**src/rtl/display_scheduler.sv**
```systemverilog
// Purpose: selects which BCD value the 4-digit display shows, runs the view/set FSM, blink and idle timeout, and paces digit scanning.
// Latency: digit outputs are registered, 1 cycle from an input or view change; refresh_en and view come straight from state registers.
// Backpressure: none; button and tick pulses are sampled on every clk edge and cannot be stalled.
module display_scheduler #(
    parameter int REFRESH_DIV = 100000,
    parameter int BLINK_HALF  = 25000000,
    parameter int TIMEOUT_S   = 10
) (
    input  logic        clk,
    input  logic        rst_n,
    input  logic        mode_btn,
    input  logic        set_btn,
    input  logic        sec_tick,
    input  logic [15:0] time_bcd,
    input  logic [15:0] sw_bcd,
    input  logic [15:0] alarm_bcd,
    output logic [3:0]  ones,
    output logic [3:0]  tens,
    output logic [3:0]  hundreds,
    output logic [3:0]  thousands,
    output logic        refresh_en,
    output logic [2:0]  view
);

    localparam int RW = (REFRESH_DIV > 1) ? $clog2(REFRESH_DIV) : 1;
    localparam int BW = (BLINK_HALF > 1) ? $clog2(BLINK_HALF) : 1;
    localparam int IW = (TIMEOUT_S > 0) ? $clog2(TIMEOUT_S + 1) : 1;

    localparam logic [RW-1:0] RMAX = RW'(REFRESH_DIV - 1);
    localparam logic [BW-1:0] BMAX = BW'(BLINK_HALF - 1);
    localparam logic [IW-1:0] IMAX = IW'(TIMEOUT_S);

    localparam logic [3:0] BLANK = 4'd10;

    typedef enum logic [2:0] {
        S_TIME    = 3'd0,
        S_SW      = 3'd1,
        S_ALARM   = 3'd2,
        S_SET_HR  = 3'd3,
        S_SET_MIN = 3'd4
    } state_t;

    state_t        state;
    state_t        state_nxt;
    logic [RW-1:0] rcnt;
    logic [BW-1:0] bcnt;
    logic          blink_vis;
    logic [IW-1:0] idle_cnt;

    logic          any_btn;
    logic          mode_eff;
    logic          in_set;
    logic          in_timed;
    logic          timeout;
    logic          state_chg;
    logic          set_entry;

    logic [15:0]   src;
    logic [3:0]    d3_n, d2_n, d1_n, d0_n;

    // Anything above 9 is not a numeral, so show it as blank.
    function automatic logic [3:0] clamp(input logic [3:0] n);
        return (n > 4'd9) ? BLANK : n;
    endfunction

    // A simultaneous set_btn swallows mode_btn; a button in the timeout cycle beats the timeout.
    assign any_btn   = mode_btn | set_btn;
    assign mode_eff  = mode_btn & ~set_btn;
    assign in_set    = (state == S_SET_HR) || (state == S_SET_MIN);
    assign in_timed  = in_set || (state == S_ALARM);
    assign timeout   = in_timed && (idle_cnt == IMAX) && !any_btn;
    assign state_chg = (state_nxt != state);
    assign set_entry = state_chg && ((state_nxt == S_SET_HR) || (state_nxt == S_SET_MIN));

    assign view       = state;
    assign refresh_en = rst_n && (rcnt == RMAX);

    // Scan pacing counter, wraps at REFRESH_DIV-1.
    always_ff @(posedge clk or negedge rst_n) begin
        if (!rst_n) begin
            rcnt <= '0;
        end else if (rcnt == RMAX) begin
            rcnt <= '0;
        end else begin
            rcnt <= rcnt + RW'(1);
        end
    end

    // View state register.
    always_ff @(posedge clk or negedge rst_n) begin
        if (!rst_n) begin
            state <= S_TIME;
        end else begin
            state <= state_nxt;
        end
    end

    // Next view: mode cycles the display views, set walks the set sequence, idle timeout falls back to TIME.
    always_comb begin
        state_nxt = state;
        case (state)
            S_TIME: begin
                if (set_btn)       state_nxt = S_SET_HR;
                else if (mode_eff) state_nxt = S_SW;
            end
            S_SW: begin
                if (mode_eff) state_nxt = S_ALARM;
            end
            S_ALARM: begin
                if (mode_eff || timeout) state_nxt = S_TIME;
            end
            S_SET_HR: begin
                if (set_btn)      state_nxt = S_SET_MIN;
                else if (timeout) state_nxt = S_TIME;
            end
            S_SET_MIN: begin
                if (set_btn || timeout) state_nxt = S_TIME;
            end
            default: state_nxt = S_TIME;
        endcase
    end

    // Idle seconds since last activity; saturates at TIMEOUT_S so the timeout stays asserted.
    always_ff @(posedge clk or negedge rst_n) begin
        if (!rst_n) begin
            idle_cnt <= '0;
        end else if (any_btn || state_chg) begin
            idle_cnt <= '0;
        end else if (sec_tick && in_timed && (idle_cnt != IMAX)) begin
            idle_cnt <= idle_cnt + IW'(1);
        end
    end

    // Blink phase for the field being set; restarts visible on entry and on any button press.
    always_ff @(posedge clk or negedge rst_n) begin
        if (!rst_n) begin
            bcnt      <= '0;
            blink_vis <= 1'b1;
        end else if (any_btn || set_entry) begin
            bcnt      <= '0;
            blink_vis <= 1'b1;
        end else if (in_set) begin
            if (bcnt == BMAX) begin
                bcnt      <= '0;
                blink_vis <= ~blink_vis;
            end else begin
                bcnt <= bcnt + BW'(1);
            end
        end else begin
            bcnt      <= '0;
            blink_vis <= 1'b1;
        end
    end

    // Source select plus blanking rules for the next digit codes.
    always_comb begin
        case (state)
            S_SW:    src = sw_bcd;
            S_ALARM: src = alarm_bcd;
            default: src = time_bcd;
        endcase
        d3_n = clamp(src[15:12]);
        d2_n = clamp(src[11:8]);
        d1_n = clamp(src[7:4]);
        d0_n = clamp(src[3:0]);
        if ((state == S_TIME) && (src[15:12] == 4'd0)) begin
            d3_n = BLANK;
        end
        if ((state == S_SET_HR) && !blink_vis) begin
            d3_n = BLANK;
            d2_n = BLANK;
        end
        if ((state == S_SET_MIN) && !blink_vis) begin
            d1_n = BLANK;
            d0_n = BLANK;
        end
    end

    // Registered digit outputs; blank while in reset.
    always_ff @(posedge clk or negedge rst_n) begin
        if (!rst_n) begin
            thousands <= BLANK;
            hundreds  <= BLANK;
            tens      <= BLANK;
            ones      <= BLANK;
        end else begin
            thousands <= d3_n;
            hundreds  <= d2_n;
            tens      <= d1_n;
            ones      <= d0_n;
        end
    end

endmodule

```
**config.mk**
```make
export PLATFORM = asap7
export DESIGN_NAME = display_scheduler
export DESIGN_NICKNAME = d
export VERILOG_FILES = /design/src/rtl/display_scheduler.sv
export SDC_FILE = /design/constraint.sdc
export NUM_CORES = 1
export LEC_CHECK = 0
export BUFFER_PORTS_ARGS = -buffer_cell BUFx2_ASAP7_75t_R
export CAP_MARGIN = 20
export CORE_ASPECT_RATIO = 0.5
export CORE_MARGIN = 1.2
export CORE_UTILIZATION = 40
export CORNER = BC
export CTS_BUF_LIST = BUFx8_ASAP7_75t_R
export DETAILED_ROUTE_END_ITERATION = 7
export PLACE_DENSITY = 0.69
export SLEW_MARGIN = 0
export SYNTH_ARGS = -nofsm -noshare
export SYNTH_HDL_FRONTEND = slang
export SYNTH_SLANG_ARGS = --single-unit
```
**constraint.sdc**
```tcl
# times in ps, capacitances in fF
create_clock -name clk -period 280 [get_ports clk]
set_input_delay 28 -clock clk [delete_from_list [all_inputs] [get_ports clk]]
set_output_delay 28 -clock clk [all_outputs]
set_load 5 [all_outputs]
```
**asap7_excerpts/config.mk**
```make
# From asap7/config.mk (excerpt)
# The design's config.mk overrides what is set with ?=.
export DONT_USE_CELLS          = *x1p*_ASAP7* *xp*_ASAP7*
export DONT_USE_CELLS          += SDF* ICG*
export MIN_ROUTING_LAYER       ?= M2
export MIN_CLK_ROUTING_LAYER   ?= M4
export MAX_ROUTING_LAYER       ?= M7
```
**asap7_excerpts/tech.lef**
```lef
# From asap7/lef/asap7_tech_1x_201209.lef (excerpt)
LAYER M2
  TYPE ROUTING ;
  DIRECTION HORIZONTAL ;
  WIDTH 0.018 ;
  PITCH 0.045 0.036 ;
END M2
LAYER M3
  TYPE ROUTING ;
  DIRECTION VERTICAL ;
  PITCH 0.036 ;
  WIDTH 0.018 ;
END M3
LAYER M4
  TYPE ROUTING ;
  DIRECTION HORIZONTAL ;
  PITCH 0.048 ;
  WIDTH 0.024 ;
END M4
LAYER M5
  TYPE ROUTING ;
  DIRECTION VERTICAL ;
  PITCH 0.048 ;
  WIDTH 0.024 ;
END M5
LAYER M6
  TYPE ROUTING ;
  DIRECTION HORIZONTAL ;
  PITCH 0.064 ;
  WIDTH 0.032 ;
END M6
LAYER M7
  TYPE ROUTING ;
  DIRECTION VERTICAL ;
  PITCH 0.064 ;
  WIDTH 0.032 ;
  TYPE ROUTING ;
  DIRECTION VERTICAL ;
END M7
# From asap7/lef/asap7sc7p5t_28_R_1x_220121a.lef (excerpt)
SITE asap7sc7p5t
  CLASS CORE ;
  SIZE 0.054 BY 0.270 ;
END asap7sc7p5t
```
**asap7_excerpts/setRC.tcl**
```tcl
# From asap7/setRC.tcl (excerpt)
# kohm/um and fF/um, for estimates until the routed wires are extracted.
set_layer_rc -layer M2 -resistance 4.62311E-02 -capacitance 1.84542E-01
set_layer_rc -layer M3 -resistance 3.63251E-02 -capacitance 1.53955E-01
set_layer_rc -layer M4 -resistance 2.03083E-02 -capacitance 1.89434E-01
set_layer_rc -layer M5 -resistance 1.93005E-02 -capacitance 1.71593E-01
set_layer_rc -layer M6 -resistance 1.18619E-02 -capacitance 1.76146E-01
set_layer_rc -layer M7 -resistance 1.25311E-02 -capacitance 1.47030E-01
set_wire_rc -signal -resistance 3.23151E-02 -capacitance 1.73323E-01
set_wire_rc -clock -resistance 5.13971E-02 -capacitance 1.44549E-01
```
**asap7_excerpts/cells.lib**
```liberty
/* An excerpt, not the whole library; the values are those that the flow read. Cells: for some kinds
   of gate, the type with the most total area after synthesis of the first run. It also covers part
   of the worst setup path after synthesis of the first run. Some of that path's arcs have their
   delay table, with only the index points near the path's slews and loads. The other tables are
   samples, cut to their first index points. All files have the units and conditions of the first.
   Everything else is left out. */
/* asap7/lib/NLDM/asap7sc7p5t_AO_RVT_FF_nldm_211120.lib.gz */
library (asap7sc7p5t_AO_RVT_FF_nldm_211120) {
  delay_model : table_lookup;
  capacitive_load_unit (1,ff);
  leakage_power_unit : "1pW";
  time_unit : "1ps";
  voltage_unit : "1V";
  input_threshold_pct_fall : 50;
  input_threshold_pct_rise : 50;
  nom_temperature : 0;
  nom_voltage : 0.77;
  output_threshold_pct_fall : 50;
  output_threshold_pct_rise : 50;
  slew_lower_threshold_pct_fall : 10;
  slew_lower_threshold_pct_rise : 10;
  slew_upper_threshold_pct_fall : 90;
  slew_upper_threshold_pct_rise : 90;
  operating_conditions (PVT_0P77V_0C) {
    process : 1;
    temperature : 0;
    voltage : 0.77;
  }
  cell (AO221x1_ASAP7_75t_R) {
    area : 0.1458;
    leakage_power () {
      value : 77.6341;
    }
    pin (Y) {
      direction : output;
      function : "(A1 * A2) + (B1 * B2) + (C)";
    }
    pin (A1) {
      direction : input;
      capacitance : 0.524398;
    }
    pin (A2) {
      direction : input;
      capacitance : 0.490212;
    }
    pin (B1) {
      direction : input;
      capacitance : 0.570435;
    }
    pin (B2) {
      direction : input;
      capacitance : 0.537586;
    }
    pin (C) {
      direction : input;
      capacitance : 0.534412;
    }
  }
}
/* asap7/lib/NLDM/asap7sc7p5t_INVBUF_RVT_FF_nldm_220122.lib.gz */
library (asap7sc7p5t_INVBUF_RVT_FF_nldm_211120) {
  lu_table_template (delay_template_7x7_x1) {
    variable_1 : input_net_transition;
    variable_2 : total_output_net_capacitance;
  }
  cell (BUFx3_ASAP7_75t_R) {
    area : 0.08748;
    pin (Y) {
      direction : output;
      function : "A";
      timing () {
        related_pin : "A";
        timing_sense : positive_unate;
        timing_type : combinational;
        cell_fall (delay_template_7x7_x1) {
          index_1 ("5, 10, 20, 40");
          index_2 ("2.88, 5.76");
          values ( \
            "13.7857, 16.5021", \
            "15.4008, 18.1104", \
            "18.4813, 21.196", \
            "23.1935, 26.0286" \
          );
        }
      }
    }
    pin (A) {
      direction : input;
      capacitance : 0.693513;
    }
  }
}
/* asap7/lib/NLDM/asap7sc7p5t_SIMPLE_RVT_FF_nldm_211120.lib.gz */
library (asap7sc7p5t_SIMPLE_RVT_FF_nldm_250407) {
  lu_table_template (delay_template_7x7) {
    variable_1 : input_net_transition;
    variable_2 : total_output_net_capacitance;
  }
  power_lut_template (power_template_7x7) {
    variable_1 : input_transition_time;
    variable_2 : total_output_net_capacitance;
  }
  cell (AND2x2_ASAP7_75t_R) {
    area : 0.08748;
    pin (Y) {
      direction : output;
      function : "(A * B)";
      timing () {
        related_pin : "B";
        timing_sense : positive_unate;
        timing_type : combinational;
        cell_rise (delay_template_7x7) {
          index_1 ("5, 10");
          index_2 ("1.44, 2.88");
          values ( \
            "14.5526, 17.064", \
            "16.0074, 18.5079" \
          );
        }
      }
    }
    pin (A) {
      direction : input;
      capacitance : 0.565527;
    }
    pin (B) {
      direction : input;
      capacitance : 0.577011;
    }
  }
  cell (AND3x1_ASAP7_75t_R) {
    area : 0.08748;
    cell_leakage_power : 64.4823;
    leakage_power () {
      value : 64.4823;
    }
    pin (Y) {
      direction : output;
      function : "(A * B * C)";
      internal_power () {
        related_pin : "C";
        rise_power (power_template_7x7) {
          index_1 ("5, 10");
          index_2 ("0.72, 1.44");
          values ( \
            "0.362125, 0.371959", \
            "0.351447, 0.361175" \
          );
        }
      }
    }
    pin (A) {
      direction : input;
      capacitance : 0.653322;
    }
    pin (B) {
      direction : input;
      capacitance : 0.612447;
    }
    pin (C) {
      direction : input;
      capacitance : 0.645417;
    }
  }
  cell (NAND2x1_ASAP7_75t_R) {
    area : 0.08748;
    cell_leakage_power : 73.0228;
    leakage_power () {
      value : 73.0228;
    }
    pin (Y) {
      direction : output;
      function : "(!A) + (!B)";
    }
    pin (A) {
      direction : input;
      capacitance : 1.07898;
    }
    pin (B) {
      direction : input;
      capacitance : 1.08055;
    }
  }
  cell (OR3x1_ASAP7_75t_R) {
    area : 0.08748;
    cell_leakage_power : 72.8067;
    leakage_power () {
      value : 72.8067;
    }
    pin (Y) {
      direction : output;
      function : "(A) + (B) + (C)";
    }
    pin (A) {
      direction : input;
      capacitance : 0.653695;
    }
    pin (B) {
      direction : input;
      capacitance : 0.613187;
    }
    pin (C) {
      direction : input;
      capacitance : 0.646268;
    }
  }
  cell (OR5x1_ASAP7_75t_R) {
    area : 0.11664;
    pin (Y) {
      direction : output;
      function : "(A) + (B) + (C) + (D) + (E)";
      timing () {
        related_pin : "E";
        timing_sense : positive_unate;
        timing_type : combinational;
        cell_fall (delay_template_7x7) {
          index_1 ("10, 20, 40");
          index_2 ("0.72, 1.44, 2.88, 5.76");
          values ( \
            "32.3439, 35.5111, 40.6736, 49.1681", \
            "33.7983, 36.968, 42.1233, 50.6051", \
            "36.176, 39.3605, 44.5211, 53.0345" \
          );
        }
      }
    }
    pin (A) {
      direction : input;
      capacitance : 0.56734;
    }
    pin (B) {
      direction : input;
      capacitance : 0.522478;
    }
    pin (C) {
      direction : input;
      capacitance : 0.520474;
    }
    pin (D) {
      direction : input;
      capacitance : 0.52088;
    }
    pin (E) {
      direction : input;
      capacitance : 0.561649;
    }
  }
  cell (XOR2x2_ASAP7_75t_R) {
    area : 0.16038;
    pin (Y) {
      direction : output;
      function : "(A * !B) + (!A * B)";
      timing () {
        related_pin : "B";
        timing_sense : non_unate;
        timing_type : combinational;
        cell_rise (delay_template_7x7) {
          index_1 ("20, 40");
          index_2 ("1.44, 2.88");
          values ( \
            "28.3523, 30.9757", \
            "32.7811, 35.3928" \
          );
        }
      }
    }
    pin (A) {
      direction : input;
      capacitance : 0.995826;
    }
    pin (B) {
      direction : input;
      capacitance : 1.08174;
    }
  }
}
/* asap7/lib/NLDM/asap7sc7p5t_SEQ_RVT_FF_nldm_220123.lib */
library (asap7sc7p5t_SEQ_RVT_FF_nldm_220123) {
  lu_table_template (delay_template_7x7) {
    variable_1 : input_net_transition;
    variable_2 : total_output_net_capacitance;
  }
  power_lut_template (passive_power_template_7x1) {
    variable_1 : input_transition_time;
  }
  cell (DFFASRHQNx1_ASAP7_75t_R) {
    area : 0.37908;
    leakage_power () {
      value : 190.671;
    }
    pin (QN) {
      direction : output;
      function : "IQN";
      timing () {
        related_pin : "CLK";
        timing_sense : non_unate;
        timing_type : rising_edge;
        cell_fall (delay_template_7x7) {
          index_1 ("5, 10");
          index_2 ("2.88, 5.76, 11.52");
          values ( \
            "46.7566, 56.3899, 71.9257", \
            "48.2945, 57.9249, 73.4601" \
          );
        }
      }
    }
    pin (CLK) {
      direction : input;
      capacitance : 0.503152;
      internal_power () {
        when : "(!D * !RESETN * !SETN * !QN)";
        rise_power (passive_power_template_7x1) {
          index_1 ("5, 10");
          values ( \
            "0.3345, 0.32966" \
          );
        }
      }
    }
    pin (D) {
      direction : input;
      capacitance : 0.623429;
    }
    pin (RESETN) {
      direction : input;
      capacitance : 0.802909;
    }
    pin (SETN) {
      direction : input;
      capacitance : 1.16446;
    }
    ff (IQN,IQNN) {
      clear : "!SETN";
      clocked_on : "CLK";
      next_state : "!D";
      preset : "!RESETN";
    }
  }
}
```
**Word-level counts from Yosys, hierarchy flattened**

Cells that the tools add are included.

- Register bits after elaboration: 66
- Output and inout port bits: 20
- Logic and storage cells: 80

- Add/subtract/negate cells: 3
- Magnitude comparators: 4
- Equality and inequality tests: 12
- Mux-type cells: 27
- Bitwise operators: 4
- Reductions and logical operators: 21

Operators with widths:

| operator | count |
|---|---|
| 25-bit two-way mux | 3 |
| 4-bit two-way mux | 11 |
| 16-bit one-hot mux with 2 select lines | 1 |
| 25-bit by 1-bit adder with 25-bit output (second input constant) | 1 |
| 25-bit equality test (second input constant) | 1 |
| 3-bit two-way mux | 7 |
| 17-bit by 1-bit adder with 17-bit output (second input constant) | 1 |
| 17-bit equality test (second input constant) | 1 |
| 17-bit two-way mux | 1 |
| 4-bit > comparator (second input constant) | 4 |
| 3-bit one-hot mux with 5 select lines | 1 |
| 3-bit by 2-bit equality test with 1-bit output (second input constant) | 3 |
| 1-bit logical AND | 9 |
| 1-bit logical OR | 7 |
| 3-bit equality test (second input constant) | 2 |
| 4-bit by 1-bit adder with 4-bit output (second input constant) | 1 |
| 4-bit equality test (second input constant) | 1 |
| 4-bit zero test | 1 |
| 4-bit != test (second input constant) | 1 |
| 3-bit by 1-bit equality test with 1-bit output (second input constant) | 1 |
| 3-bit zero test | 1 |
| 1-bit two-way mux | 3 |
| 3-bit by 1-bit != test with 1-bit output (second input constant) | 1 |
| 3-bit != test | 1 |
| 5 further kinds | 7 |

**Depth between registers and ports, before layout**

Gate-level depths: netlist of the first run.

- Word-level depth: 13
- Depth in mapped cells: 8
- Depth with buffers taken out: 6

**Least setup slack after synthesis of the first run**

No wires, ideal clock.

- Path type: reg2reg
- Start: register rcnt[0]
- End: register rcnt[15]
- Arrival: 221.2 ps
- Setup slack: 44.2 ps
- Stages on the path, launching flop included: 7
- Clock period less this slack: 235.8 ps
- Cells stage by stage: DFFASRHQNx1 -> OR5x1 -> OR5x1 -> BUFx3 -> OR4x1 -> XOR2x2 -> AND2x2

- Longest elaborated chain between the ends: 2

RTL lines:

| element | line | text |
|---|---|---|
| from (decl) | 45 | `logic [RW-1:0] rcnt;` |
| from (signal assigned) | 85 | `rcnt <= rcnt + RW'(1);` |
| 17-bit by 1-bit adder with 17-bit output / 17-bit equality test (equally long branches) | 85, 82 |  |
| 17-bit two-way mux * | 82 | `end else if (rcnt == RMAX) begin` |

Mark *: on every way between the ends. The rest lies on a longest branch, timed or not.
A chain may end at the register's enable or synchronous reset.

**Final worst setup path of the first run**

- Start: register rcnt[0]
- End: output port refresh_en

- Longest elaborated chain between the ends: 2

RTL lines:

| element | line | text |
|---|---|---|
| 17-bit equality test | 76 | `assign refresh_en = rst_n && (rcnt == RMAX);` |
| 1-bit logical AND | 76 |  |
| to (decl) | 21 | `output logic refresh_en,` |

No other way between the ends.

**The excerpt's cells in the synthesized netlist of the first run**

Cells by type:

| library cell | count | total area (um^2) |
|---|---|---|
| DFFASRHQNx1 | 66 | 25.019 |
| AND3x1 | 28 | 2.449 |
| NAND2x1 | 23 | 2.012 |
| OR3x1 | 23 | 2.012 |
| AO221x1 | 12 | 1.750 |
| AND2x2 | 19 | 1.662 |
| XOR2x2 | 9 | 1.443 |
| OR5x1 | 6 | 0.700 |
| BUFx3 | 1 | 0.087 |
| types not in the excerpt (21) | 163 | 14.565 |
| all cells | 350 | 51.701 |

**Worst setup path after synthesis of the first run, arc by arc**

No wires, ideal clock.

- Path type: reg2reg
- Launch clock arrival: 0.0 ps

Arcs:

| library cell | timing arc | edge in and out | slew at the input (ps) | fanout | load capacitance (fF) | arc delay (ps) | arrival at the output (ps) |
|---|---|---|---|---|---|---|---|
| DFFASRHQNx1 | CLK -> QN | rise -> fall | 0.0 | 5 | 3.98 | 48.9 | 48.9 |
| OR5x1 | E -> Y | fall -> fall | 32.1 | 5 | 3.52 | 45.4 | 94.4 |
| OR5x1 | E -> Y | fall -> fall | 25.7 | 1 | 0.69 | 34.4 | 128.7 |
| BUFx3 | A -> Y | fall -> fall | 11.5 | 7 | 5.23 | 18.1 | 146.8 |
| OR4x1 | D -> Y | fall -> fall | 12.0 | 3 | 2.80 | 33.9 | 180.7 |
| XOR2x2 | B -> Y | fall -> rise | 20.5 | 1 | 0.58 | 26.9 | 207.6 |
| AND2x2 | B -> Y | rise -> rise | 6.7 | 1 | 0.62 | 13.6 | 221.2 |

- Arrival: 221.2 ps
- Data required time: 265.4 ps
- Setup slack: 44.2 ps

==> results.md, run 1 <==
* Port Buf Inserts at 72
* Total power at 1.29 mW
* Reg area at around 25 um^2
* I/O Pins at 73
* Drt pass-1 iters at 4
* Cell count after synthesis at 350
* WS Path Type: flop to primary output
* Pint at 0.782 mW
* Synth warnings at 1
* Flops & latches, synth at 66
* Final Critical Period at 249 ps
* Switching Power at 0.507 mW
* Cell family with most CP delay: simple AND/OR/NAND/NOR gates
* H-Tree Depth at 3
* Syn Area/Cell at roughly 0.15 um^2
* Via count at ~3800
* Layout area overhead at 22.5%
* Initial DRC Count at 158
* Area occupied by multi-input gates at 23.7 um^2
* Cell Chain, Critical Path: OR5x1 > OR4x1 > NOR2x1 > BUFx2
* Combinational share of power at 46.6%
* Largest net degree at the start of global routing at 67
* Critical path depth at 4
* Vias in the first global route at around 3500
* Sequential share of power at 27.0%
* Seq/Total Area, Yosys at 48.4%
* WL final at approximately 990 um
* Initial Util at about two fifths
* Rel. slew slack at 60.7%
* Crit path DAT at 221 ps
* R2R cell count at 5
* Row count at 29
* Setup crit end kind: primary output
* WL per Instance at 1.79 um
* CP startpoint: rcnt[0]
* Worst skew pair latency at 40 ps
* Max VDD drop at 6180 uV
* Crit Reg-Reg Startpoint: bcnt[0]
* # diodes at 0
* Sw Ratio at about two fifths
* Pwr per Cell Area at between 20000 and 25000 nW/um^2
* Synth Cell Area at 51.7 um^2
* RSZ-0062 raised after global routing: no
* Worst Path Buf+Inv at 1
* Worst-path clk slew at 11 ps
* Cell leakage power at between 20 and 30 nW
* CP required at 252 ps
* Filler instances at 649
* Critical Path Start Type: flop
* Die height at 10.4 um
* Core ar. at about 130 um^2
* Library cells used by synthesis at 30
* Setup Buffers After CTS at 0
* Critical Path Max Stage Delay at roughly 53 ps
* Root buffer cell: BUFx8
* CTS Buf Count at 9
* First-pass GRT wire length at 1610 um
* Worst-path fanout max at 7
* Die area at 193 um^2
* HPWL Detailed at 744 um
* Clock sink count at 66
* DR vias/cell at 6.88
* Total congestion overflow at 0
* Die width at 18.5 um
* Final ANT Viol Nets at 0
* Hold Fails Final Rpt at 0
* Tightest Pin Transition at 126 ps
* TNS Setup at 0 ps
* CTS tree: done
* DRC at 0
* Crit-path slowest cell: DFFASRHQNx1
* Class of the worst hold path: input pin to async pin
* Fraction of layout instances using a drive strength above 1 at 30.6%
* Fin Clk Skew at 2.74 ps
* Maxcap violations at 0
* Post-cts sizing count at 0
* Status: finished, final reports clean
* Final setup vio count at 0
* Max Clk Rate at between 4000 and 5000 MHz
* Cts-stage hold buffer count at 0
* Fin crit share at 89.0%
* RD Place Congestion at 0.570
* Gr usage total at around 6.3%
* Post-layout nets at 541
* Pins over their slew limit at 0
* Clk pwr share at 26.4%
* Clk buf depth at 2
[per-layer routing]
metal	wire length [um]	track usage, %	share of wire (%)	up-vias
M1	-	-	-	1443
M2	379	14.7	38	2044
M3	443	11.1	45	239
M4	94	2.68	9.5	59
M5	70	2.93	7.1	2
M6	0	0	0	2
M7	0	0	0	-
[cell type report]
type	count	share of cell area (%)
clock buffers	13	3.59
clock inverters	3	0.253
inverters	40	2.79
multi-input cells	227	37.4
flip-flops and latches	66	39.5
well taps	58	2.67
tie cells	66	4.56
repair buffers	78	9.21
[path summary, 6_finish.rpt]
path | endpoint | slack (ps)
max in group asynchronous | thousands[3] | 205
worst min register to register | rcnt[0] | 42
min in group clk | hundreds[3] | 6
worst max register to register | bcnt[24] | 40
worst max-delay path | refresh_en | 31
worst min-delay path | rcnt[15] | 5
[Yosys cell counts]
cell type	instances	area, um^2
AND3x2	1	0.102
NAND2x1	23	2.01
OR2x2	13	1.14
BUFx3	1	0.0875
OR3x1	23	2.01
AOI21x1	5	0.583
TIEHIx1	1	0.0437
AO32x1	9	1.05
BUFx2	15	1.09
AND4x1	11	1.12
DFFASRHQNx1	66	25.0
NAND3x1	1	0.160
AO221x1	12	1.75
AND3x1	28	2.45
AO21x1	13	1.14
AOI211x1	1	0.175
OA21x2	6	0.612
OR4x1	11	1.12
NOR3x1	2	0.321
NOR2x1	8	0.700
INVx2	1	0.0583
AOI221x1	2	0.408
XOR2x2	9	1.44
INVx1	39	1.71
XNOR2x2	5	0.802
AO22x1	1	0.131
OA211x2	5	0.583
OAI21x1	13	1.52
AND2x2	19	1.66
OR5x1	6	0.700
[state kept, by name (all words and copies together), names as in the netlist, 3 cells and up]
signal     flops
view           3
tens           4
rcnt          17
hundreds       4
idle_cnt       4
ones           4
bcnt          25
thousands      4
[power groups by stage]
stage | Sequential [mW] | Combinational, mW | Clock (mW)
2_1_floorplan | 0.343 | 0.496 | 0
3_3_place_gp | 0.354 | 0.599 | 0
3_5_place_dp | 0.355 | 0.602 | 0
4_1_cts | 0.349 | 0.603 | 0.344
5_1_grt | 0.352 | 0.630 | 0.355
6_report | 0.349 | 0.601 | 0.340
[logic make-up after synthesis]
group	after synthesis	synth area share [%]
other cells	1	0.0846
xor+xnor	14	4.34
buf+inv	56	5.70
flops	66	48.4
compound gates	67	15.4
simple gates	146	26.1
[layout by cell type, fill, tap and decap left out]
cell and count:
OAI21x1 13, INVx2 1, AND4x1 11, AO21x1 13, NAND2x1 23, DFFASRHQNx1 66, OA211x2 5, TIEHIx1 66
AO221x1 12, OR4x1 11, BUFx8 13, BUFx2 72, INVx3 1, INVx1 41, OA21x2 6, AO32x1 9
XNOR2x2 5, AOI221x1 2, AOI211x1 1, AO22x1 1, NOR3x1 2, BUFx3 5, OR3x1 23, BUFx6f 1
AND3x2 1, NOR2x1 8, AOI21x1 5, NAND3x1 1, AND2x2 19, XOR2x2 9, OR2x2 13, AND3x1 28
OR5x1 6
[metrics by stage]
| step | std cells | instance area [um^2] | setup slack (ps) | util, % | hold WS [ps] |
|---|---|---|---|---|---|
| after detailed placement | 535 | 60.9 | 41.2 | 48.6 | 45.4 |
| final | 551 | 63.3 | 30.9 | 50.6 | 4.81 |
| after CTS | 551 | 63.3 | 30.8 | 50.6 | 4.91 |
| after floorplan | 415 | 54.5 | 44.2 | - | 2.21 |
| after global placement | 535 | 60.9 | 43.3 | 48.6 | 45.5 |
| after global routing | 551 | 63.3 | 24.4 | 50.6 | 4.81 |
[worst register-to-register path, delay by kind of cell, from the launching register on]
kind	cells	stage delay [ps]
AND/OR/NAND/NOR	4	148
flip-flops	1	53
XOR/XNOR	1	26
Note: power is estimated with default switching activity, not from simulation.
==> run 2: changes to the inputs <==
--- a/config.mk
+++ b/config.mk
@@ -12,8 +12,10 @@
 export CORE_UTILIZATION = 40
 export CORNER = BC
 export CTS_BUF_LIST = BUFx8_ASAP7_75t_R
+export CTS_CLUSTER_DIAMETER = 5
 export DETAILED_ROUTE_END_ITERATION = 7
 export PLACE_DENSITY = 0.69
+export SETUP_SLACK_MARGIN = 50.0
 export SLEW_MARGIN = 0
 export SYNTH_ARGS = -nofsm -noshare
 export SYNTH_HDL_FRONTEND = slang
==> results.md, run 2 (same netlist as run 1, synthesis figures left out) <==
* RD Place Congestion at 0.537 (-5.7%)
* R2R cell count at 5 (unchanged)
* First-pass GRT wire length at 1660 um (+2.8%)
* HPWL Detailed at 751 um (+0.91%)
* Final ANT Viol Nets at 0 (unchanged)
* Max VDD drop at 4950 uV (-20%)
* Filler instances at 653 (+0.62%)
* Total congestion overflow at 0 (unchanged)
* Top flop regs: bcnt: 25 flops, rcnt: 17 flops
* R2r setup slk at 56 ps (+16 ps)
* Pwr per Cell Area at 19700 nW/um^2 (-3.3%)
* Die width at 18.5 um (unchanged)
* H-Tree Depth at 3 (unchanged)
* WS Path Type: flop to primary output
* Worst-path clk slew at 11 ps (about the same)
* Status: finished with violations
* Root buffer cell: BUFx8
* M2 GRT Util at 14.2% (-0.51 points)
* Cell Chain, Critical Path: INVx1 > OR4x1 > OR4x2 > NOR2x1 > BUFx2
* Fin worst setup slack at 52.9 ps (+22.0 ps)
* Non-filler cells, final at 567 (+2.9%)
* Worst Path Buf+Inv at 2 (+1)
* Crit-path slowest cell: DFFASRHQNx1
* Top reg by flops: bcnt
* Largest register FFs at 25 (unchanged)
* Clock sink count at 66 (unchanged)
* RSZ-0062 raised after global routing: yes
* DRC at 0 (unchanged)
* Crit Reg-Reg Startpoint: bcnt[12]
* Via count at 3873 (+2.2%)
* Failing checks: negative hold slack
* DR vias/cell at 6.83 (-0.67%)
* Total placed cells including tap cells at 536 (+0.19%)
* Cell leakage power at 31.4 nW (+7.7%)
* Post-layout nets at 557 (+3.0%)
* CP required at 252 ps (about the same)
* Hold Fails Final Rpt at 1 (+1)
* Max Clk Rate at 4400 MHz (+9.7%)
* Worst skew pair latency at 41 ps (about the same)
* Fin Clk Skew at 2.66 ps (-0.0799 ps)
* CTS tree: done
* Largest net degree at the start of global routing at 67 (unchanged)
* Most common cell after layout, fill and taps aside: BUFx2
* Fin crit share at 81.1% (-7.9 points)
* Setup crit end kind: primary output
* Crit path DAT at 199 ps (-22 ps)
* Die area at 193 um^2 (unchanged)
* Class of the worst hold path: input pin to async pin
* Initial Util at 41.3% (unchanged)
* Final setup vio count at 0 (unchanged)
* Dpl ws at 40.9 ps (-0.340 ps)
* Critical Path Start Type: flop
* M4 Use GR at 3.04% (+0.36 points)
* R2r endpoint: bcnt[1]
* Tightest Pin Transition at 139 ps (+13.0 ps)
* Pins over their slew limit at 0 (unchanged)
* Cts-stage hold buffer count at 0 (unchanged)
* Port Buf Inserts at 72 (unchanged)
* Total power at 1.27 mW (-1.4%)
* Vias in the first global route at 3688 (+6.6%)
* Worst-path fanout max at 7 (unchanged)
* Clk buf depth at 2 (unchanged)
* Die height at 10.4 um (unchanged)
* Maxcap violations at 0 (unchanged)
* Drt pass-1 iters at 4 (unchanged)
* WL per Instance at 1.80 um (+0.62%)
* Gr usage total at 6.60% (+0.25 points)
* Final Critical Period at 227 ps (-22.0 ps)
* CTS Buf Count at 9 (unchanged)
* Hold slack at -0.363 ps (-5.17 ps)
* Critical Path Max Stage Delay at 53 ps (about the same)
* Layout area overhead at 24.8%
* Row count at 29 (unchanged)
* M3 Resource Use GR at 12.5% (+1.5 points)
* WL final at 1020 um (+3.5%)
* # diodes at 0 (unchanged)
* I/O Pins at 73 (unchanged)
* Fraction of layout instances using a drive strength above 1 at 33.6% (+3.0 points)
* Most frequent cells in the layout: BUFx2 (72), DFFASRHQNx1 (66), TIEHIx1 (66), INVx1 (42), AND3x1 (27)
* Cell family with most CP delay: simple AND/OR/NAND/NOR gates
* Rel. slew slack at 56.7% (-4.1 points)
* Initial DRC Count at 124 (-22%)
* Grt peak-use layer: M2
* TNS Setup at 0 ps (unchanged)
* Core ar. at 125 um^2 (unchanged)
## run 2: cell types whose count changed in the layout (fill, tap and decap cells not counted), moves of 2 or more
cell	delta
BUFx3	+16
BUFx8	-2
OR3x1	-2
OR3x2	+2
## run 2: worst max path at each step
stage / start / endpoint / slack (ps) / cells past startpoint
6_report: rcnt[5] / refresh_en / 53 / 5
5_1_grt: rcnt[5] / refresh_en / 46 / 5
4_1_cts: rcnt[7] / refresh_en / 50 / 4
3_5_place_dp: bcnt[0] / bcnt[24] / 41 / 5
3_3_place_gp: bcnt[0] / bcnt[24] / 44 / 5
2_1_floorplan: rcnt[1] / rcnt[15] / 50 / 6
## run 2: final cells by class
cell class	count	area (um^2)	share of cell area [%]
Inverter	40	1.76	2.73
Clock buffer	11	1.92	2.98
Sequential cell	66	25.0	38.8
Clock inverter	5	0.262	0.407
Timing Repair Buffer	94	7.23	11.2
Tap cell	58	1.69	2.62
Tie cell	66	2.89	4.47
Multi-Input combinational cell	227	23.8	36.8
## run 2: per-stage QoR
step / utilization [%] / area (um^2) / hold WS (ps)
floorplan: - / 54.6 / 2.21
global placement: 48.7 / 61.0 / 44.9
detailed placement: 48.7 / 61.0 / 45.1
CTS: 50.9 / 63.7 / 4.28
global route: 51.6 / 64.5 / 0.448
finish: 51.6 / 64.5 / -0.363
## run 2: worst reg2reg max path, stage delays in order (launching register included)
cell and delay (ps):
DFFASRHQNx1 52, OR3x1 30, OR5x1 33, OR4x1 33
OA21x2 40, AND2x2 32
## run 2: what timing repair did
| item | CTS | global route |
|---|---|---|
| setup endpoints to repair | 6 | 11 |
| pin swaps | 1 | 4 |
| setup buffers | 5 | 10 |
| gates resized for setup | 4 | 1 |
## run 2: power breakdown
group / leakage [nW] / switching (mW) / total [mW] / internal (mW)
clock network: 1.80 / 0.129 / 0.311 / 0.182
registers: 6.98 / 0.0245 / 0.346 / 0.321
logic: 22.6 / 0.358 / 0.615 / 0.257
total: 31.4 / 0.511 / 1.27 / 0.760
## run 2: layer usage
layer | wire length, um | share of wire (%)
M3 | 480 | 47
M4 | 100 | 9.8
M7 | 0 | 0
M5 | 55 | 5.4
M6 | 0 | 0
M2 | 386 | 38
==> run 3: changes to the inputs <==
--- a/config.mk
+++ b/config.mk
@@ -5,6 +5,7 @@
 export SDC_FILE = /design/constraint.sdc
 export NUM_CORES = 1
 export LEC_CHECK = 0
+export ABC_AREA = 1
 export BUFFER_PORTS_ARGS = -buffer_cell BUFx2_ASAP7_75t_R
 export CAP_MARGIN = 20
 export CORE_ASPECT_RATIO = 0.5
@@ -14,7 +15,7 @@
 export CTS_BUF_LIST = BUFx8_ASAP7_75t_R
 export CTS_CLUSTER_DIAMETER = 5
 export DETAILED_ROUTE_END_ITERATION = 7
-export PLACE_DENSITY = 0.69
+export PLACE_DENSITY = 0.71
 export SETUP_SLACK_MARGIN = 50.0
 export SLEW_MARGIN = 0
 export SYNTH_ARGS = -nofsm -noshare
==> constraint.sdc (replaced) <==
# times in ps, capacitances in fF
create_clock -name clk -period 200 [get_ports clk]
set_input_delay 20 -clock clk [delete_from_list [all_inputs] [get_ports clk]]
set_output_delay 20 -clock clk [all_outputs]
set_load 5 [all_outputs]
==> results.md, run 3 <==
* Final ANT Viol Nets at 0 (unchanged)
* Final Critical Period at 217 ps
* Fraction of layout instances using a drive strength above 1 at 46.8% (+13 points)
* Core ar. at 135 um^2 (+8.0%)
* Die height at 10.8 um (+3.3%)
* DR vias/cell at 6.13 (-10%)
* Most common cell in the netlist: DFFASRHQNx1
* # diodes at 0 (unchanged)
* H-Tree Depth at 3 (unchanged)
* Largest net degree at the start of global routing at 45 (-33%)
* Initial Util at 41.6% (+0.29 points)
* Most common cell after layout, fill and taps aside: BUFx3
* WL per Instance at 1.62 um (-10%)
* Synth async-reset ratio at 100% (unchanged)
* Rel. slew slack at 65.1% (+8.5 points)
* Dominant synthesized flop cell: DFFASRHQNx1
* RD Place Congestion at 0.568 (+5.7%)
* Die area at 207 um^2 (+7.1%)
* Top post-synthesis cells by count: DFFASRHQNx1 (66), INVx1 (65), AND3x1 (34), NOR2x1 (34), NAND2x1 (32)
* Pwr per Cell Area at 27300 nW/um^2 (+39%)
* Final setup vio count at 42 (+42)
* Syn Area/Cell at 0.144 um^2 (-2.7%)
* Total congestion overflow at 0 (unchanged)
* Top reg by flops: bcnt
* Cell count after synthesis at 391 (+12%)
* Post-layout nets at 715 (+28%)
* Top cells by area, synth: DFFASRHQNx1 (45%), AND3x1 (5.3%), NOR2x1 (5.3%)
* Hold path start: set_btn
* CP required at 226 ps (-26 ps)
* Root buffer cell: BUFx8
* Die width at 19.2 um (+3.7%)
* Post-Place Cell Area at 73.8 um^2 (+21%)
* R2r setup slk at -17 ps (-73 ps)
* Max Clk Rate at 4600 MHz
* Critical Path Start Type: flop
* Cell leakage power at 52.3 nW (+66%)
* DRC at 0 (unchanged)
* CTS Buf Count at 9 (unchanged)
* First-pass GRT wire length at 1930 um (+17%)
* HPWL Detailed at 880 um (+17%)
* Yosys top cell area share at 44.5% (-3.9 points)
* R2R cell count at 11 (+6)
* Max VDD drop at 9490 uV (+92%)
* Gr usage total at 7.25% (+0.65 points)
* I/O Pins at 73 (unchanged)
* Largest register FFs at 25 (unchanged)
* Flops & latches, synth at 66 (unchanged)
* Dpl ws at -10.4 ps (-51.2 ps)
* CTS tree: done
* Fin crit share at 109%
* Maxcap violations at 0 (unchanged)
* WL final at 1180 um (+15%)
* Worst-path fanout max at 5 (-2)
* Synth warnings at 1 (unchanged)
* RSZ-0062 raised after global routing: yes
* Synth Cell Area at 56.2 um^2 (+8.7%)
* Hold Fails Final Rpt at 0 (-1)
* Class of the worst hold path: input pin to flop
* Seq/Total Area, Yosys at 44.5% (-3.9 points)
* Clock sink count at 66 (unchanged)
* Crit Reg-Reg Startpoint: bcnt[0]
* Worst skew pair latency at 40 ps (about the same)
* Port Buf Inserts at 72 (unchanged)
* Hold Path Cell Cnt at 2
* Hold slack at 2.00 ps (+2.36 ps)
* Clk buf depth at 2 (unchanged)
* Pins over their slew limit at 0 (unchanged)
* Hold endpoint: view[2]
* Via count at 4457 (+15%)
* Worst-path clk slew at 12 ps (about the same)
* Layout area overhead at 48.5%
* Status: finished with violations
* Fin Clk Skew at 2.53 ps (-0.132 ps)
* Library cells used by synthesis at 43 (+43%)
* Top flop regs: bcnt: 25 flops, rcnt: 17 flops
* TNS Setup at -308 ps (-308 ps)
* Most frequent cells in the layout: BUFx3 (99), BUFx2 (69), DFFASRHQNx1 (66), TIEHIx1 (66), INVx1 (60)
* Dominant cell type by area after synthesis: DFFASRHQNx1
* Failing checks: negative setup slack
* Row count at 30 (+3.4%)
* Fin worst setup slack at -17.2 ps (-70.1 ps)
* Crit path DAT at 243 ps (+44 ps)
* Vias in the first global route at 4321 (+17%)
* Setup crit end kind: flop
* Tightest Pin Transition at 112 ps (-27.0 ps)
* R2r endpoint: bcnt[19]
* WS Path Type: flop to flop
* Initial DRC Count at 110 (-11%)
* Drt pass-1 iters at 3 (-1)
* Design area at 83.5 um^2 (+29%)
run 3: metal layers:
layer / vias to the layer above / wire [um] / global-route usage [%]
M6: 0 / 0 / 0
M7: - / 0 / 0
M3: 234 / 601 / 15.3
M2: 2409 / 425 / 14.9
M4: 59 / 107 / 2.90
M5: 0 / 44 / 2.27
M1: 1755 / - / -
run 3: logic make-up (layout without fill, tap and decap cells):
kind of cell | count (synthesis) | after routing | share of synthesized area, %
other cells | 1 | 66 | 0.0778
simple gates | 160 | 160 | 29.4
compound gates | 68 | 68 | 13.8
buf+inv | 80 | 291 | 7.65
xor+xnor | 16 | 16 | 4.56
flops | 66 | 66 | 44.5
run 3: critical path, stage by stage (launching register included):
cell         delay [ps]
DFFASRHQNx1          45
NOR2x1               14
INVx2                 8
OR2x6                18
NOR2x2                9
AND2x4               16
NAND2x2              10
NOR2x2               18
BUFx3                19
NAND2x2               9
OR2x2                18
AND3x1               17
run 3: cell type report:
type	instances	area, um^2
tap	60	1.75
clock inverter	4	0.292
multi-input combinational	244	29.1
tie	66	2.89
clock buffer	12	2.10
timing repair buffer	203	18.8
inverter	71	3.43
fill	680	51.7
sequential	66	25.0
timing repair inverter	1	0.117
run 3: power by group:
part | switching, mW | internal (mW) | total [mW]
logic | 0.643 | 0.694 | 1.34
registers | 0.0289 | 0.447 | 0.476
clock network | 0.190 | 0.279 | 0.469
total | 0.862 | 1.42 | 2.28
run 3: worst max path at each step:
stage,start,slack [ps],to,cells after the start
2_1_floorplan,view[2],-25,idle_cnt[3],10
3_3_place_gp,view[0],-9,idle_cnt[3],10
3_5_place_dp,view[0],-10,idle_cnt[3],10
4_1_cts,bcnt[1],-11,bcnt[16],11
5_1_grt,bcnt[0],-24,bcnt[19],11
6_report,bcnt[0],-17,bcnt[19],11
run 3: timing repair:
| item | 4_1_cts | 5_1_grt |
|---|---|---|
| setup endpoints to repair | 64 | 64 |
| resized for setup | 57 | 21 |
| setup buffers | 28 | 15 |
| pin swaps | 38 | 40 |
| hold endpoints to repair | 1 | 0 |
| hold buffers | 1 | 0 |
| gates cloned | 1 | 0 |
run 3: stage by stage:
stage               power (mW)  utilization (%)  std cells
floorplan                 1.24                -        456
global placement          1.61             54.6        666
detailed placement        1.62             54.6        666
CTS                       2.23             59.9        712
global route              2.36             61.8        727
finish                    2.28             61.8        727
